### config.mk
export PLATFORM = asap7
export DESIGN_NAME = sram_capture_controller
export DESIGN_NICKNAME = d
export VERILOG_FILES = /design/src/rtl/sram_capture_controller.sv
export SDC_FILE = /design/constraint.sdc
export NUM_CORES = 1
export LEC_CHECK = 0
export BUFFER_PORTS_ARGS = -buffer_cell BUFx2_ASAP7_75t_R
export CAP_MARGIN = 10
export CORE_MARGIN = 1
export CORE_UTILIZATION = 35
export CORNER = WC
export CTS_CLUSTER_SIZE = 25
export DETAILED_ROUTE_END_ITERATION = 16
export SLEW_MARGIN = 20
export SYNTH_ARGS = -nofsm -noshare
export SYNTH_HDL_FRONTEND = slang
export SYNTH_SLANG_ARGS = --single-unit
### constraint.sdc
# times in ps, capacitances in fF
create_clock -name clk -period 760 [get_ports clk]
set_clock_uncertainty 5 [all_clocks]
set_input_delay 38 -clock clk [delete_from_list [all_inputs] [get_ports clk]]
set_output_delay 38 -clock clk [all_outputs]
set_load 3 [all_outputs]
### src/rtl/sram_capture_controller.sv
// One capture/readout cycle of the sample SRAM: init pulse, sampling until trigger plus
// post-trigger delay, then backwards readout to the transmitter. Build option: SRAM_CTRL_KEEP_MASK_EN.
module sram_capture_controller #(
    parameter int CW       = 16,
    parameter int MDW      = 32,
    parameter int READ_LAT = 2
) (
    input  logic           clk,
    input  logic           rst,
    input  logic           cfg_wr,
    input  logic [3:0]     cfg_groups,
    input  logic [CW-1:0]  cfg_delaycnt,
    input  logic [CW-1:0]  cfg_readcnt,
    input  logic           arm,
    input  logic           abort,
    input  logic           run,
    input  logic           sample_valid,
    input  logic [MDW-1:0] sample_data,
    output logic           mem_cmd_flags,
    output logic [3:0]     mem_cmd_data,
    output logic           mem_write,
    output logic           mem_lastwrite,
    output logic [MDW-1:0] mem_wrdata,
    output logic           mem_rd_ready,
    input  logic [3:0]     mem_rd_keep,
    input  logic [MDW-1:0] mem_rd_data,
    output logic           tx_valid,
    input  logic           tx_ready,
    output logic [MDW-1:0] tx_data,
    output logic [3:0]     tx_keep,
    output logic           busy,
    output logic           done
);

    typedef enum logic [2:0] {IDLE, INIT, SAMPLE, DELAY, FETCH, SEND} state_t;

    state_t         state, state_n;
    logic [3:0]     groups_q, groups_n;
    logic [CW-1:0]  delay_q, delay_n;
    logic [CW-1:0]  readcnt_q, readcnt_n;
    logic [CW-1:0]  dcnt_q, dcnt_n;
    logic [CW-1:0]  rcnt_q, rcnt_n;
    logic [CW-1:0]  wcnt_q, wcnt_n;
    logic           tx_valid_n;
    logic [MDW-1:0] tx_data_n;
    logic [3:0]     tx_keep_n;
    logic [MDW-1:0] capture_data;
    logic           writing;
    logic           handshake;

    // Word presented to the transmitter when the read latency has elapsed.
    always_comb begin
        capture_data = mem_rd_data;
`ifdef SRAM_CTRL_KEEP_MASK_EN
        for (int i = 0; i < 4; i++) begin
            if (!mem_rd_keep[i]) capture_data[i*8 +: 8] = 8'h00;
        end
`endif
    end

    always_ff @(posedge clk) begin
        if (rst) begin
            state     <= IDLE;
            groups_q  <= 4'hF;
            delay_q   <= '0;
            readcnt_q <= '0;
            dcnt_q    <= '0;
            rcnt_q    <= '0;
            wcnt_q    <= '0;
            tx_valid  <= 1'b0;
            tx_data   <= '0;
            tx_keep   <= '0;
        end else begin
            state     <= state_n;
            groups_q  <= groups_n;
            delay_q   <= delay_n;
            readcnt_q <= readcnt_n;
            dcnt_q    <= dcnt_n;
            rcnt_q    <= rcnt_n;
            wcnt_q    <= wcnt_n;
            tx_valid  <= tx_valid_n;
            tx_data   <= tx_data_n;
            tx_keep   <= tx_keep_n;
        end
    end

    always_comb begin
        state_n    = state;
        groups_n   = groups_q;
        delay_n    = delay_q;
        readcnt_n  = readcnt_q;
        dcnt_n     = dcnt_q;
        rcnt_n     = rcnt_q;
        wcnt_n     = wcnt_q;
        tx_valid_n = tx_valid;
        tx_data_n  = tx_data;
        tx_keep_n  = tx_keep;

        writing   = (state == SAMPLE || state == DELAY) && !abort;
        handshake = (state == SEND) && tx_valid && tx_ready && !abort;

        mem_cmd_flags = (state == INIT);
        mem_cmd_data  = (state != IDLE) ? groups_q : 4'h0;
        mem_write     = writing && sample_valid;
        mem_lastwrite = writing && (state == DELAY) && sample_valid && (dcnt_q == '0);
        mem_wrdata    = (state == SAMPLE || state == DELAY) ? sample_data : '0;
        mem_rd_ready  = handshake && (rcnt_q != '0);
        done          = handshake && (rcnt_q == '0);
        busy          = (state != IDLE);

        if (abort) begin
            state_n    = IDLE;
            tx_valid_n = 1'b0;
        end else begin
            case (state)
                IDLE: begin
                    if (cfg_wr) begin
                        groups_n  = cfg_groups;
                        delay_n   = cfg_delaycnt;
                        readcnt_n = cfg_readcnt;
                    end
                    if (arm) state_n = INIT;
                end
                INIT: state_n = SAMPLE;
                SAMPLE: begin
                    if (run) begin
                        state_n = DELAY;
                        dcnt_n  = delay_q;
                    end
                end
                DELAY: begin
                    if (sample_valid) begin
                        if (dcnt_q == '0) begin
                            state_n = FETCH;
                            rcnt_n  = readcnt_q;
                            wcnt_n  = CW'(READ_LAT);
                        end else begin
                            dcnt_n = dcnt_q - 1'b1;
                        end
                    end
                end
                FETCH: begin
                    if (wcnt_q != '0) begin
                        wcnt_n = wcnt_q - 1'b1;
                    end else begin
                        tx_data_n  = capture_data;
                        tx_keep_n  = mem_rd_keep;
                        tx_valid_n = 1'b1;
                        state_n    = SEND;
                    end
                end
                SEND: begin
                    // The SRAM address already sits on the newest word; step back only between words.
                    if (handshake) begin
                        tx_valid_n = 1'b0;
                        if (rcnt_q == '0) begin
                            state_n = IDLE;
                        end else begin
                            rcnt_n  = rcnt_q - 1'b1;
                            wcnt_n  = CW'(READ_LAT);
                            state_n = FETCH;
                        end
                    end
                end
                default: state_n = IDLE;
            endcase
        end
    end

endmodule

-- Word level (Yosys, flattened, before mapping)
Index checks and enable logic that the tools add are counted.
- $add $sub $neg: 3
- equality and inequality tests: 14
- mux-type cells: 28
- bitwise gates (word level): 2
- reduce and logical (&&, ||, !) cells: 30
- operators with widths (kind ; count):
    $mux 16 ; 12
    $pmux 16 s2 ; 2
    $pmux 16 s3 ; 1
    $sub 16x1->16 const B ; 3
    $logic_not 16->1 ; 2
    $mux 32 ; 1
    $reduce_bool 16->1 ; 2
    $mux 3 ; 7
    $pmux 3 s6 ; 1
    $ne 2x2->1 const B ; 8
    $reduce_and 6->1 ; 2
    $logic_and 1x1->1 ; 10
    $reduce_and 3->1 ; 3
    $reduce_and 7->1 ; 1
    $eq 3x2->1 const B ; 2
    $eq 3x3->1 const B ; 2
    $reduce_bool 2->1 ; 3
    $reduce_bool 3->1 ; 2
    $reduce_and 5->1 ; 1
    $mux 4 ; 1
    $eq 3x1->1 const B ; 1
    $logic_not 3->1 ; 1
    $mux 1 ; 2
    $ne 2x1->1 const B ; 1
    other kinds (5) ; 6
- register bits after elaboration: 124
- input bits: 112
- logic and storage cells: 87

-- Depth between registers and ports, before layout
Gate-level depths: netlist of the first run.
- depth in word-level cells: 6
- gate-level depth with buffers: 10

-- Worst setup path after synthesis of the first run
Ideal clock, no wire load.
- kind: reg-to-reg
- from: register dcnt_q[2]
- to: register wcnt_q[2]
- data arrival time: 478.5 ps
- path slack: 247.1 ps
- stages on the path, launching flop included: 9
- clock period less this slack: 512.9 ps
- path through: DFFHQNx1 AND4x1 BUFx6f AND5x2 AO21x1 AND5x1 BUFx3 AND5x1 AO221x2
- cells in the longest elaborated chain, start to end: 3
- ends and longest elaborated chain (what ; line ; source):
    from (decl) ; 41 ; logic [CW-1:0] dcnt_q, dcnt_n;
    from (signal assigned) ; 78 ; dcnt_q <= dcnt_n;
    $logic_not 16->1 ; 133 ; if (dcnt_q == '0) begin
    $ne 2x1->1 (no source line) ; -- ;
    $reduce_and 7->1 (no source line) ; -- ;
    to (signal assigned) ; 80 ; wcnt_q <= wcnt_n;
    to (decl) ; 43 ; logic [CW-1:0] wcnt_q, wcnt_n;
No other way between the ends.
A chain may end at the register's enable or synchronous reset.

-- Final worst setup path of the first run
- from: register state[1]
- to: output port mem_rd_ready
- cells in the longest elaborated chain, start to end: 5
- ends and longest elaborated chain (what ; line ; source):
    from (decl) ; 37 ; state_t state, state_n;
    from (signal assigned) ; 74 ; state <= state_n;
    $eq 3x3->1 ; 100 ; handshake = (state == SEND) && tx_valid && tx_ready && !abort;
    $logic_and 1x1->1 (3 in series) ; 100 ;
    $logic_and 1x1->1 ; 107 ; mem_rd_ready = handshake && (rcnt_q != '0);
    to (decl) ; 24 ; output logic mem_rd_ready,
No other way between the ends.

==> impl_metrics.toml, run 1 <==
[run_status]
status = "finished, violations left"
violations = "hold timing"

[layout]
syn_to_final_growth_pct = 23.5
drive_gt1_frac = 0.497
fillers = 1406
antennaDiodeCount = 0
fin_area_sq_um = 125
nNetsFinal = 1176

[logic_synthesis]
synthTopCellsByArea = "DFFHQNx1 36%, BUFx2 10%, OA211x2 9.8%"
netlist_instances = 847
synthesis.area_sq_um = 101
synth.distinct_cells = 36
synth_top_area_frac = 0.357
synth-seq-area-share = 0.357
synthesis.nets = 959
ys_warn_count = 1
syn_avg_cell_area_sq_um = 0.119
ys_ff_latch = 124
yosys.area.top_type = "DFFHQNx1"

[timing]
worst_pin_slew_ps = 235
finalMaxSlewViolations = 0
period_share = 0.811
fmax_ghz = 1.62
hold_ws_ps = -0.0622
max_slew_margin = 0.267
rsz0062_at_grt = "no"
setup_violations = 0
post-route-min-period_ps = 617
finalHoldViolations = 1
totalNegativeSetupSlack_ps = 0

[drt]
dr.pass1.iters = 4
wl_m3_mm = 1.07
vias_per_cell = 6.84
drt_iter0_drc = 220
wl_m4_um = 198
wl_m2_um = 962
ant_nets = 0
wl_per_cell_um = 1.95
drt_wl_total_mm = 2.34
drcViolationCount = 0
vias = 8211

[clock_tree]
cts_setup_buffers = 0
cts-hold-fix-buffers = 146
cts_tree = "built"
cts_made_buffers = 17
cts_max_level = 4
cts-root-buf = "BUFx4"
worstSkewPairLatency_ps = 127
cts.clk_slew.worst_paths_ps = 23
cts_num_sinks = 124
clockBufferDepth = 2
cts_resized = 0

[floorplanning]
die_x_um = 19.0
design.portCount = 191
die_h_um = 19.0
core_area_sq_um = 284
initial_utilization = 0.356
die-area_sq_um = 361
rows = 62

[power]
peakVddDrop_uv = 1280
total_power_mw = 0.389
p_leak_nw = 1790
p_per_area_nw_per_um2 = 3110

[worst_setup_path]
r2r_end = "wcnt_q[2]"
worstRegToRegCells = 6
cp-startpoint = "state[1]"
cp.required_ps = 717
crit_arrival_ps = 574
r2r-start = "state[2]"
start_kind = "register"
reg2reg_slack_ps = 162
cp-endpoint = "mem_rd_ready"
cp_max_fo = 22
end_kind = "output pin"
crit_type = "register to output pin"

[place]
place_area_sq_um = 108
place_hpwl_mm = 1.58
io_buffers = 190
gp_congestion = 0.540

[run]
cap_violations = 0

[global_route]
grt_pass1_vias = 7662
grt_max_degree = 58
overflow = 0
grt_pass1_wl_mm = 3.74
gr-usage-all-layers = 0.0783

[hold_path]
hold_path.class = "input pin to register"
-- where the power goes --
group	leakage [nW]	total [mW]	switching (mW)	internal, mW
clock network	118	0.183	0.0693	0.113
registers	322	0.161	0.00309	0.157
logic	1350	0.0456	0.0190	0.0253
total	1790	0.389	0.0913	0.296
-- routing by layer --
metal | up-vias | track usage | part of all wire
M7 | - | 0 | 0
M6 | 0 | 0 | 0
M3 | 449 | 0.146 | 0.46
M1 | 3311 | - | -
M4 | 120 | 0.0245 | 0.084
M2 | 4329 | 0.187 | 0.41
M5 | 2 | 0.0272 | 0.048
-- kinds of logic after synthesis --
kind of cell / Yosys count / synth area share
AOI/OAI and AO/OA: 255 / 0.278
and+or+nand+nor: 234 / 0.213
DFF: 124 / 0.357
buffers and inverters: 231 / 0.148
xor gates and xnor gates: 3 / 0.00476
-- cells in the mapped netlist (all sizes together) --
cell type and count:
AND2 17, AND3 67, AND4 21, AND5 7, AO21 79, AO22 2, AO221 3, AO32 17
AO33 1, AOI21 21, AOI211 5, AOI221 4, BUF 154, DFFHQN 124, INV 77, NAND2 57
NAND3 2, NOR2 34, OA21 21, OA211 85, OA31 1, OAI21 14, OAI22 2, OR2 13
OR3 10, OR4 5, OR5 1, XNOR2 3
-- flip-flops by register name (all words and copies together), names as in the netlist --
register and count:
readcnt_q 16, delay_q 16, tx_keep 4, tx_valid 1, rcnt_q 16, state 3, groups_q 4, tx_data 32
dcnt_q 16, wcnt_q 16
-- worst min-delay path by stage --
stage	start	endpoint	slack, ps	cells after the start
final	rst	rcnt_q[11]	-0.06	3
after global routing	cfg_readcnt[14]	readcnt_q[14]	0.3	4
after detailed placement	dcnt_q[11]	dcnt_q[11]	86	1
after CTS	rst	wcnt_q[7]	2	3
after floorplan	cfg_groups[0]	groups_q[0]	79	2
after global placement	dcnt_q[11]	dcnt_q[11]	88	1
-- stage by stage --
step | hold WS [ps] | utilization | instances | setup slack [ps]
after detailed placement | 86.5 | 0.381 | 1019 | 168
after CTS | 1.70 | 0.439 | 1197 | 143
after global placement | 87.6 | 0.381 | 1019 | 169
after global routing | 0.345 | 0.440 | 1201 | 111
final | -0.0622 | 0.440 | 1201 | 143
after floorplan | 79.5 | - | 847 | 247
-- final cells by class --
| cell class | instances | area [sq um] | share of cell area |
|---|---|---|---|
| Multi-Input combinational cell | 492 | 50.1 | 0.401 |
| Sequential cell | 124 | 36.2 | 0.290 |
| Timing Repair Buffer | 352 | 25.8 | 0.207 |
| Clock buffer | 23 | 4.99 | 0.0399 |
| Tap cell | 124 | 3.62 | 0.0289 |
| Inverter | 77 | 3.41 | 0.0273 |
| Clock inverter | 9 | 0.831 | 0.00665 |
-- cell usage in the layout (no fill, tap or decap), types with 3 or more instances in the layout --
cell | netlist | layout
BUFx2 | 141 | 349
DFFHQNx1 | 124 | 123
OA211x2 | 85 | 85
AO21x1 | 79 | 79
INVx1 | 77 | 75
AND3x1 | 67 | 67
NAND2x1 | 57 | 57
NOR2x1 | 34 | 34
AOI21x1 | 21 | 21
OA21x2 | 21 | 21
AND4x1 | 19 | 19
AND2x2 | 17 | 17
AO32x1 | 17 | 17
BUFx10 | 0 | 16
OAI21x1 | 14 | 14
OR2x2 | 12 | 12
OR3x1 | 10 | 10
AND5x1 | 6 | 6
INVx3 | 0 | 5
AOI211x1 | 5 | 5
AOI221x1 | 4 | 4
XNOR2x2 | 3 | 3
OR4x1 | 3 | 3
INVx5 | 0 | 3
BUFx24 | 0 | 3
-- worst max-delay path, stage by stage (launching register included) --
cell and delay [ps]:
DFFHQNx1 135, INVx1 44, OR3x1 65, BUFx2 83
OR3x1 63, INVx1 15, BUFx2 36
(Power assumes the default switching activity.)
==> run 2: changes to the inputs <==
Settings changed: ABC_AREA from default to 1.
Clock period 760 ps to 575 ps, I/O delays scaled along.
==> run 2 against run 1 <==
  * The run now ends clean
  * Power rose by 38%
  * Non-clock buffer count rose by 98
  * Critical path depth rose by 2
  * Cell count rose by 21%
  * Cell area rose by 16%
  * Routed wire length rose by 5.8%
  * Sequential cell count did not move
  * Setup slack got worse by 120 ps
  * Count of clock-buffer cells in the layout fell by 3
  * First-iteration DRC count fell by 40%
  * Worst hold slack improved by 7.3 ps
  * Critical endpoint is now done
==> impl_metrics.toml, run 2 <==
[layout]
layout_commonest_cell = "BUFx2"
largest_reg_flops = 32
syn_to_final_growth_pct = 35.0
fin_area_sq_um = 145
top_register = "tx_data"
fillers = 1537
nNetsFinal = 1421
final_cell_mix = "441 x BUFx2, 171 x NAND2x1, 123 x DFFHQNx1"
drive_gt1_frac = 0.452
antennaDiodeCount = 0

[logic_synthesis]
ys_ff_latch = 124
synth_ff_type = "DFFHQNx1"
synthesis.nets = 1023
yosys.area.top_type = "DFFHQNx1"
synth.distinct_cells = 34
synth_common_cells = "171 x NAND2x1, 124 x DFFHQNx1, 115 x INVx1"
synth-seq-area-share = 0.338
netlist_instances = 911
ys_warn_count = 1
syn_avg_cell_area_sq_um = 0.118
synth_top_area_frac = 0.338
synthTopCellsByArea = "DFFHQNx1 34%, NAND2x1 14%, AOI21x1 10%"
synthesis.area_sq_um = 107
synth.most_common_cell = "NAND2x1"
async_reset_ff_frac = 0

[clock_tree]
cts_made_buffers = 17
cts_max_level = 4
clockBufferDepth = 2
cts_num_sinks = 124
cts-root-buf = "BUFx4"
cts_tree = "built"
cts.clk_slew.worst_paths_ps = 24
worstSkewPairLatency_ps = 125

[drt]
drcViolationCount = 0
dr.pass1.iters = 4
drt_iter0_drc = 133
vias_per_cell = 6.13
vias = 8892
drt_wl_total_mm = 2.48
ant_nets = 0
wl_per_cell_um = 1.71

[worst_setup_path]
end_kind = "output pin"
crit_type = "register to output pin"
crit_arrival_ps = 516
cp_max_fo = 6
cp.required_ps = 541
start_kind = "register"

[global_route]
overflow = 0
grt_pass1_wl_mm = 4.00
gr-usage-all-layers = 0.0801
grt_max_degree = 56
grt_pass1_vias = 8543

[floorplanning]
die_h_um = 19.5
rows = 64
initial_utilization = 0.355
die_x_um = 19.5
design.portCount = 191
die-area_sq_um = 380
core_area_sq_um = 301

[power]
p_sw_frac = 0.267
total_power_mw = 0.538
peakVddDrop_uv = 1990
clockPowerShare = 0.432
p_comb_frac = 0.168
power.internal_mw = 0.393
p_sw_mw = 0.144
p_seq_frac = 0.400
p_leak_nw = 2020
p_per_area_nw_per_um2 = 3730

[timing]
finalHoldViolations = 0
period_share = 0.956
finalMaxSlewViolations = 0
hold_ws_ps = 7.20
max_slew_margin = 0.305
fmax_ghz = 1.82
setup_violations = 0
worst_pin_slew_ps = 222
post-route-min-period_ps = 550

[place]
place_hpwl_mm = 1.65
place_area_sq_um = 121
io_buffers = 190
gp_congestion = 0.555

[run_status]
status = "finished clean"

[run]
cap_violations = 0

[hold_path]
hold_path.class = "input pin to register"
run 2: cell types whose count changed after synthesis, moves of 17 or more:
cell,change
NAND2x1,+114
OAI21x1,+31
BUFx2,-85
AO32x1,-17
NOR2x1,+26
INVx1,+38
OA211x2,-64
OA21x2,+20
AND3x1,-20
AOI21x1,+71
AO21x1,-34
run 2: path summary, 6_finish.rpt:
| kind | start | to | slack (ps) | cells past startpoint |
|---|---|---|---|---|
| max | rcnt_q[0] | done | 25 | 8 |
| min | rst | tx_data[20] | 7 | 4 |
| max reg2reg | wcnt_q[0] | tx_data[29] | 27 | 11 |
| min reg2reg | delay_q[2] | dcnt_q[2] | 92 | 2 |
run 2: what timing repair did:
| item | in CTS | in global routing |
|---|---|---|
| endpoints found under the hold margin | 75 | 1 |
| pin swaps | 0 | 0 |
| setup endpoints to repair | 1 | 21 |
| hold buffers | 236 | 1 |
| resized for setup | 2 | 6 |
| setup buffers | 0 | 3 |
run 2: critical path, cell delays in order (launching register included):
cell      delay [ps]
DFFHQNx1         104
NAND2x2           46
NOR2x2            41
NAND2x2           38
INVx1             21
NAND2x1           27
NOR2x1            34
AND5x1            43
BUFx2             37
run 2: power groups by stage:
stage               combinational, mW  sequential, mW  clock, mW
floorplan                      0.0553           0.222          0
global placement               0.0712           0.222          0
detailed placement             0.0711           0.222          0
CTS                            0.0901           0.215      0.236
global route                   0.0951           0.216      0.243
finish                         0.0904           0.215      0.233
run 2: logic make-up after synthesis:
kind of cell    count (synthesis)  share of synthesized area
simple gates                  333                      0.285
compound gates                257                      0.267
buf+inv                       192                      0.103
xor+xnor                        5                    0.00749
flops                         124                      0.338
run 2: layout make-up:
class | count | area, sq um | share of cell area
Sequential cell | 124 | 36.2 | 0.250
Clock inverter | 12 | 1.60 | 0.0111
Timing Repair Buffer | 450 | 33.2 | 0.230
Multi-Input combinational cell | 595 | 60.0 | 0.415
Tap cell | 128 | 3.73 | 0.0258
Clock buffer | 20 | 4.36 | 0.0302
Inverter | 121 | 5.47 | 0.0378
run 2: stage by stage:
stage | TNS, ps | worst slack [ps] | utilization | instances
floorplan | 0 | 76.5 | - | 911
global placement | 0 | 37.3 | 0.401 | 1178
detailed placement | 0 | 31.5 | 0.401 | 1178
CTS | 0 | 1.31 | 0.478 | 1446
global route | -0.279 | -0.279 | 0.479 | 1450
finish | 0 | 25.4 | 0.479 | 1450
run 2: layer usage:
layer	GRT usage	vias to the layer above	wire, um
M7	0	-	0
M6	0	0	0
M5	0.0285	0	135
M4	0.0239	135	167
M3	0.159	389	1180
M2	0.179	4657	998
M1	-	3711	-
